<file path="src/rtl/fpaddsub_pipe.sv">
// rtl/fpaddsub_pipe.sv - three-stage pipelined floating-point add/sub with RNE rounding,
// special-value handling, exception flags and global-stall valid/ready flow control.
module fpaddsub_pipe #(
   parameter int EXP_W = 5,
   parameter int MAN_W = 10
) (
   input  logic                   CLK,
   input  logic                   RST,
   input  logic                   in_valid,
   output logic                   in_ready,
   input  logic [EXP_W+MAN_W:0]   a,
   input  logic [EXP_W+MAN_W:0]   b,
   input  logic                   op_sub,
   output logic                   out_valid,
   input  logic                   out_ready,
   output logic [EXP_W+MAN_W:0]   result,
   output logic                   overflow,
   output logic                   underflow,
   output logic                   invalid
);
   localparam int W = 1 + EXP_W + MAN_W;
   localparam int M = MAN_W + 4;
   localparam logic [EXP_W-1:0] EXP_ONES = '1;

   logic advance;
   assign advance  = !out_valid || out_ready;
   assign in_ready = advance;

   // ---------------- stage 1: unpack, classify, swap, align ----------------
   logic                 a_s, b_s, x_s, y_s, swap;
   logic [EXP_W-1:0]     a_e, b_e, x_e, y_e, x_ee, y_ee, diff;
   logic [MAN_W-1:0]     a_f, b_f, x_f, y_f;
   logic [M-1:0]         x_m, y_full, y_al;
   logic [2*M-1:0]       ext;
   logic [31:0]          sh_amt;
   logic                 a_nan, b_nan, a_inf, b_inf, nan_c, inf_c, inf_s_c;

   always_comb begin
      a_s = a[W-1];
      a_e = a[W-2:MAN_W];
      a_f = a[MAN_W-1:0];
      b_s = b[W-1] ^ op_sub;
      b_e = b[W-2:MAN_W];
      b_f = b[MAN_W-1:0];
      swap = {b_e, b_f} > {a_e, a_f};
      x_s = swap ? b_s : a_s;
      x_e = swap ? b_e : a_e;
      x_f = swap ? b_f : a_f;
      y_s = swap ? a_s : b_s;
      y_e = swap ? a_e : b_e;
      y_f = swap ? a_f : b_f;
      x_ee = (x_e == '0) ? EXP_W'(1) : x_e;
      y_ee = (y_e == '0) ? EXP_W'(1) : y_e;
      diff = x_ee - y_ee;
      x_m    = {(x_e != '0), x_f, 3'b000};
      y_full = {(y_e != '0), y_f, 3'b000};
      // Capping at M still pushes every bit into the low half, so sticky stays exact.
      sh_amt = (32'(diff) > 32'(M)) ? 32'(M) : 32'(diff);
      ext    = {y_full, {M{1'b0}}} >> sh_amt;
      y_al   = {ext[2*M-1:M+1], ext[M] | (|ext[M-1:0])};
      a_nan = (a_e == EXP_ONES) && (a_f != '0);
      b_nan = (b_e == EXP_ONES) && (b_f != '0);
      a_inf = (a_e == EXP_ONES) && (a_f == '0);
      b_inf = (b_e == EXP_ONES) && (b_f == '0);
      nan_c   = a_nan || b_nan || (a_inf && b_inf && (a_s != b_s));
      inf_c   = a_inf || b_inf;
      inf_s_c = a_inf ? a_s : b_s;
   end

   logic                 s1_valid, s1_xs, s1_ys, s1_nan, s1_inf, s1_inf_s;
   logic [EXP_W-1:0]     s1_e;
   logic [M-1:0]         s1_xm, s1_ym;

   always_ff @(posedge CLK) begin
      if (RST)
         s1_valid <= 1'b0;
      else if (advance)
         s1_valid <= in_valid;
   end

   always_ff @(posedge CLK) begin
      if (advance) begin
         s1_xm    <= x_m;
         s1_ym    <= y_al;
         s1_e     <= x_ee;
         s1_xs    <= x_s;
         s1_ys    <= y_s;
         s1_nan   <= nan_c;
         s1_inf   <= inf_c;
         s1_inf_s <= inf_s_c;
      end
   end

   // ---------------- stage 2: add or subtract magnitudes ----------------
   logic [M:0] sum_c;
   logic       sign_c;

   always_comb begin
      if (s1_xs != s1_ys)
         sum_c = {1'b0, s1_xm} - {1'b0, s1_ym};
      else
         sum_c = {1'b0, s1_xm} + {1'b0, s1_ym};
      sign_c = ((s1_xs != s1_ys) && (sum_c == '0)) ? 1'b0 : s1_xs;
   end

   logic                 s2_valid, s2_s, s2_nan, s2_inf, s2_inf_s;
   logic [EXP_W-1:0]     s2_e;
   logic [M:0]           s2_sum;

   always_ff @(posedge CLK) begin
      if (RST)
         s2_valid <= 1'b0;
      else if (advance)
         s2_valid <= s1_valid;
   end

   always_ff @(posedge CLK) begin
      if (advance) begin
         s2_sum   <= sum_c;
         s2_e     <= s1_e;
         s2_s     <= sign_c;
         s2_nan   <= s1_nan;
         s2_inf   <= s1_inf;
         s2_inf_s <= s1_inf_s;
      end
   end

   // ---------------- stage 3: normalise, round, pack ----------------
   logic [M-1:0]         n_m;
   logic [EXP_W+1:0]     n_e, f_e;
   logic [MAN_W+1:0]     mant;
   logic [MAN_W-1:0]     f_frac;
   logic                 g, rs, rnd, inexact;
   logic [W-1:0]         res_c;
   logic                 ovf_c, unf_c, inv_c;
   int                   lz, sh;

   always_comb begin
      lz = M;
      sh = 0;
      for (int i = 0; i < M; i++)
         if (s2_sum[i]) lz = M - 1 - i;
      if (s2_sum[M]) begin
         n_m = {s2_sum[M:2], s2_sum[1] | s2_sum[0]};
         n_e = {2'b00, s2_e} + (EXP_W+2)'(1);
      end else begin
         // Never normalise below exponent 1; what remains is a subnormal.
         sh  = (lz < int'(s2_e) - 1) ? lz : int'(s2_e) - 1;
         n_m = s2_sum[M-1:0] << sh;
         n_e = {2'b00, s2_e} - (EXP_W+2)'(sh);
      end
      g       = n_m[2];
      rs      = n_m[1] | n_m[0];
      rnd     = g & (rs | n_m[3]);
      inexact = g | rs;
      mant    = {1'b0, n_m[M-1:3]} + (MAN_W+2)'(rnd);
      if (mant[MAN_W+1]) begin
         f_e    = n_e + (EXP_W+2)'(1);
         f_frac = mant[MAN_W:1];
      end else begin
         f_e    = mant[MAN_W] ? n_e : '0;
         f_frac = mant[MAN_W-1:0];
      end
      ovf_c = 1'b0;
      unf_c = 1'b0;
      inv_c = 1'b0;
      if (s2_nan) begin
         res_c = {1'b0, EXP_ONES, 1'b1, {(MAN_W-1){1'b0}}};
         inv_c = 1'b1;
      end else if (s2_inf) begin
         res_c = {s2_inf_s, EXP_ONES, {MAN_W{1'b0}}};
      end else if (f_e >= {2'b00, EXP_ONES}) begin
         res_c = {s2_s, EXP_ONES, {MAN_W{1'b0}}};
         ovf_c = 1'b1;
      end else begin
         res_c = {s2_s, f_e[EXP_W-1:0], f_frac};
         unf_c = (f_e == '0) && inexact;
      end
   end

   always_ff @(posedge CLK) begin
      if (RST) begin
         out_valid <= 1'b0;
         result    <= '0;
         overflow  <= 1'b0;
         underflow <= 1'b0;
         invalid   <= 1'b0;
      end else if (advance) begin
         out_valid <= s2_valid;
         overflow  <= s2_valid && ovf_c;
         underflow <= s2_valid && unf_c;
         invalid   <= s2_valid && inv_c;
         if (s2_valid)
            result <= res_c;
      end
   end
endmodule

</file>
<file path="config.mk">
export PLATFORM = asap7
export DESIGN_NAME = fpaddsub_pipe
export DESIGN_NICKNAME = d
export VERILOG_FILES = /design/src/rtl/fpaddsub_pipe.sv
export SDC_FILE = /design/constraint.sdc
export NUM_CORES = 1
export LEC_CHECK = 0
export CAP_MARGIN = 20
export CORE_MARGIN = 2
export CORE_UTILIZATION = 46
export CORNER = TC
export DETAILED_ROUTE_END_ITERATION = 8
export DONT_BUFFER_PORTS = 1
export GPL_TIMING_DRIVEN = 0
export PLACE_DENSITY = 0.68
export SLEW_MARGIN = 15
export SYNTH_ARGS = -nofsm -noshare
export SYNTH_HDL_FRONTEND = slang
export SYNTH_SLANG_ARGS = --single-unit
</file>
<file path="constraint.sdc">
# times in ps, capacitances in fF
create_clock -name CLK -period 1720 [get_ports CLK]
set_input_delay 516 -clock CLK [delete_from_list [all_inputs] [get_ports CLK]]
set_output_delay 516 -clock CLK [all_outputs]
set_load 1 [all_outputs]
</file>
Word-level counts from Yosys, hierarchy flattened
Cells that the tools add are included.
- bits in registers: 81
- latch bits: 0
- bits in writable memories: 0
- memory bits (read-only): 0
- input port bits: 37
- output and inout port bits: 21
- memories: 0
- $add $sub $neg: 8
- multiply operators: 0
- divide/modulo/power cells: 0
- $lt $le $gt $ge: 4
- equality and inequality tests: 4
- shift-type cells: 2
- multiplexer cells: 41
- bitwise gates (word level): 7
- reduce and logical (&&, ||, !) cells: 28
- operators with widths (cell ; number):
    $mux 32 ; 14
    $lt 32x32->1 ; 1
    $mux 16 ; 2
    $shl 14x32->14 ; 1
    $mux 10 ; 3
    $mux 15 ; 2
    $shr 28x5->28 ; 1
    $mux 5 ; 5
    $mux 7 ; 3
    $logic_not 10->1 ; 2
    $reduce_bool 10->1 ; 2
    $add 14x14->15 ; 1
    $gt 15x15->1 ; 1
    $logic_not 15->1 ; 1
    $sub 14x14->15 ; 1
    $mux 14 ; 1
    $reduce_or 14->1 ; 1
    $add 11x1->12 ; 1
    $logic_and 1x1->1 ; 11
    $eq 5x5->1 const B ; 2
    $logic_not 5->1 ; 2
    $mux 1 ; 10
    $reduce_bool 5->1 ; 2
    $add 7x1->7 const B ; 1
    15 further kinds ; 23

Depth between registers and ports, before layout
- word-level depth: 30
- depth in mapped cells: 24
- depth with buffers taken out: 20

Worst setup path after synthesis
OpenSTA, ideal clock, no wires.
- path kind: input port to output port
- start: input port out_ready
- end: output port in_ready
- arrival time: 657.1 ps
- required time: 1204.0 ps
- slack: 546.9 ps
- cell stages on the path: 5
- path buffers: 3
- cell sequence: NOR2x1 > INVx1 > BUFx2 > BUFx2 > BUFx2
- cells in the longest elaborated chain, start to end: 1
- RTL lines (what ; RTL line ; RTL):
    start: declaration ; 15 ; input logic out_ready,
    $logic_or 1x1->1 ; 26 ; assign advance = !out_valid || out_ready;
    end: declaration ; 10 ; output logic in_ready,
Every way passes these cells.

Final worst setup path
Ends and elaborated chain as after synthesis.

==> impl_results.md <==
* Share of total power in sequential cells at 20.7%
* Die width at 20.08 um
* Post-Route WL at 2686 um
* Ports at 58
* M3 usage at 16.71%
* Complex-gate fraction of the synthesized area at 33.69%
* Via density at 7.939
* Fraction of layout cells with a size suffix above 1 at 38.25%
* Top_reg_cell synth: DFFHQNx1
* Slew @ Worst Pin at 88.44 ps
* Worst Hold Class: flip-flop to flip-flop
* Fin crit share at 70.85%
* Startpoint type of the worst setup path: input pin
* Via count at 9098
* CP cell instances: NOR2x1 > INVx1 > BUFx2 > BUFx2 > BUFx2
* CTS Buf Count at 9
* Stages on the worst setup path at 5
* Max-cap viol count at 0
* Bufs on Longest Clock Path at 2
* Most Frequent Cell on Critical Path: BUFx2
* Dpl cells at 1130
* Synthesized area per cell at 0.1173 um^2
* Post-synthesis instance total at 1014
* Synth cell types at 54
* Initial Util at 47.51%
* Ys Warns at 1
* Outcome: complete, no violations
* Largest family of logic cells by synthesized area: compound AO/OA/AOI/OAI gates
* Worst EP required at 1204 ps
* Largest net degree at the start of global routing at 16
* Fillers at 1333
* Final std cells w/o fill at 1146
* Starting DRT DRC Count at 216
* Max Slew Vio Count at 0
* Worst setup EP type: output port
* DRC viols at 0
* Power per cell area at 3648 nW/um^2
* Worst-path clk slew at 29 ps
* GR Overflow Total at 0
* Post-DR wirelength/cell at 2.344 um
* Final count of negative-setup-slack endpoints at 0
* Die area at 403.2 um^2
* M4 Track Usage GR at 1.965%
* Syn_nets at 1057
* Pleak at 102.0 nW
* Internal Power at 0.2595 mW
* Design area at 124.7 um^2
* Port-buffer cells at 0
* Crit path time final at 1219 ps
* Post-synthesis simple-gate area fraction at 25.38%
* Delay-heaviest family, CP: buffers and inverters
* Core ar. at 250.3 um^2
* Setup Buffers After CTS at 0
* Mapped cell area at 118.9 um^2
* GP Congestion at 0.6184
* Worst-path maximum fanout at 10
* WHS Path Cells at 1
* Crit-path slowest cell: BUFx2
* Critical Path AT at 703 ps
* Fin. Hold Viols at 0
* Post-layout nets at 1068
* Post-DP Area at 122.3 um^2
* Setup TNS at 0 ps
* Synth-to-Final Area Change at 4.855%
* Logic pwr share at 70.3%
* # rows at 58
* CTS tree: done
* Vias in the first global route at 8080
* Switching power at 0.1954 mW
* Routed Antenna Nets at 0
* Adder-Cell Fraction of Synth Area at 4.671%
* Switch share at 42.94%
* Slew margin rel. at 72.36%
* Dpl hpwl at 2210 um
* Clk root buf: BUFx4
* Post-synthesis xor/xnor area fraction at 7.049%
* GR peak layer: M2
* Overall power at 0.4550 mW
* Gr usage total at 7.857%
* Die H at 20.08 um
* Flops & latches, synth at 81
* Async S/R FF share, synth at 0%
* Hold WS at 50.41 ps
* Max frequency at 820.7 MHz
* Post-synthesis sequential area ratio at 19.86%
* RSZ-0062 raised after global routing: false
* First drt pass iteration count at 6
* Skew final at 7.009 ps
* WS Path Type: input pin to output port
* CP peak stage delay at 54 ps
* CP bufs+invs at 4
* Peak supply drop at 2.083 mV
* Clk pwr share at 8.9%
* Reg2Reg Depth at 24
* H-tree lvl count at 3
* M2 GRT Util at 17.91%
* Post-CTS Hold Buffers at 0
* CTS sink cnt at 81
* ANT cells at 0
* Worst-Skew Late Latency at 69 ps
* First-pass GRT wire length at 4210 um
* Post-CTS Resized at 0
logic make-up after synthesis:
| kind of cell | Yosys count |
|---|---|
| buffers and inverters | 184 |
| AOI/OAI and AO/OA | 332 |
| adders and majority gates | 39 |
| and+or+nand+nor | 326 |
| xor gates and xnor gates | 52 |
| DFF | 81 |
metrics by stage:
stage | worst slack (ps) | util (%)
after floorplan | 546.9 | -
after global placement | 502.9 | 48.86
after detailed placement | 503.7 | 48.86
after CTS | 503.3 | 49.82
after global routing | 492.5 | 49.82
final | 501.5 | 49.82
power groups by stage:
stage / clock network [mW] / logic (mW) / registers [mW]
floorplan: 0 / 0.288 / 0.0948
global placement: 0 / 0.318 / 0.0967
detailed placement: 0 / 0.319 / 0.0968
CTS: 0.0410 / 0.319 / 0.0943
global route: 0.0427 / 0.334 / 0.0954
finish: 0.0406 / 0.320 / 0.0944
cell usage in the layout (no fill, tap or decap), types with 5 or more instances in the layout:
cell / n
AND2x2: 74
AND3x1: 31
AND4x1: 7
AO211x2: 6
AO21x1: 85
AO221x1: 15
AO22x1: 17
AO32x1: 5
AOI211x1: 10
AOI21x1: 32
AOI22x1: 11
BUFx2: 45
BUFx3: 10
BUFx4: 9
BUFx6f: 8
DFFHQNx1: 81
FAx1: 6
INVx1: 115
MAJx2: 33
NAND2x1: 67
NAND3x1: 5
NOR2x1: 57
OA211x2: 55
OA21x2: 37
OA22x2: 5
OAI21x1: 18
OAI22x1: 15
OR2x2: 24
OR3x1: 30
OR4x1: 11
OR5x1: 7
XNOR2x2: 30
XOR2x2: 19
routing by layer:
layer  routed length [um]  vias up  share of wire, %
M3                   1363      442                51
M1                      -     3578                 -
M5                     47        0               1.7
M6                      0        0                 0
M2                   1054     5037                39
M7                      0        -                 0
M4                    219       41               8.2
area by class of cell:
| class | count | area (um^2) | area share, % |
|---|---|---|---|
| Clock inverter | 5 | 0.9185 | 0.7366 |
| Tap cell | 116 | 3.383 | 2.712 |
| Clock buffer | 11 | 1.473 | 1.181 |
| Buffer | 67 | 5.934 | 4.759 |
| Inverter | 117 | 5.190 | 4.162 |
| Multi-Input combinational cell | 749 | 84.18 | 67.51 |
| Sequential cell | 81 | 23.62 | 18.94 |
flip-flops by register name, summed over array words and instances (netlist names), 5 cells and up:
| register | flops |
|---|---|
| s1_ym | 14 |
| s1_e | 5 |
| result | 16 |
| s2_sum | 15 |
| s2_e | 5 |
| s1_xm | 11 |
cell usage after synthesis, types with 5 or more instances:
cell        n  share of area (%)
AO221x1    15                1.8
AND3x1     31                2.3
AND2x2     74                5.4
OAI22x1    15                1.8
AO22x1     17                1.9
XOR2x2     19                2.6
BUFx2      45                2.8
NOR2x1     57                4.2
AO21x1     85                6.3
INVx1     115                4.2
OA22x2      5               0.61
AOI22x1    11                1.3
NAND2x1    67                4.9
NAND3x1     5               0.67
XNOR2x2    30                4.0
OR4x1      11               0.94
AO211x2     6                1.2
OR5x1       7               0.69
OR3x1      30                2.2
BUFx6f      8               0.98
AOI21x1    32                3.1
FAx1        6                1.0
AO32x1      5               0.49
OR2x2      24                1.8
DFFHQNx1   81                 20
OA211x2    55                5.4
AND4x1      7               0.60
OAI21x1    18                1.8
AOI211x1   10                1.5
BUFx3      10               0.74
MAJx2      33                3.6
OA21x2     37                3.2
path summary, 6_finish.rpt:
kind | startpoint | end | slack [ps]
max reg2reg | s2_e[2] | result[7] | 964
min reg2reg | s1_e[2] | s2_e[2] | 50
max | out_ready | in_ready | 501
min | s1_e[2] | s2_e[2] | 50
Power figures use the tool's default switching activity.
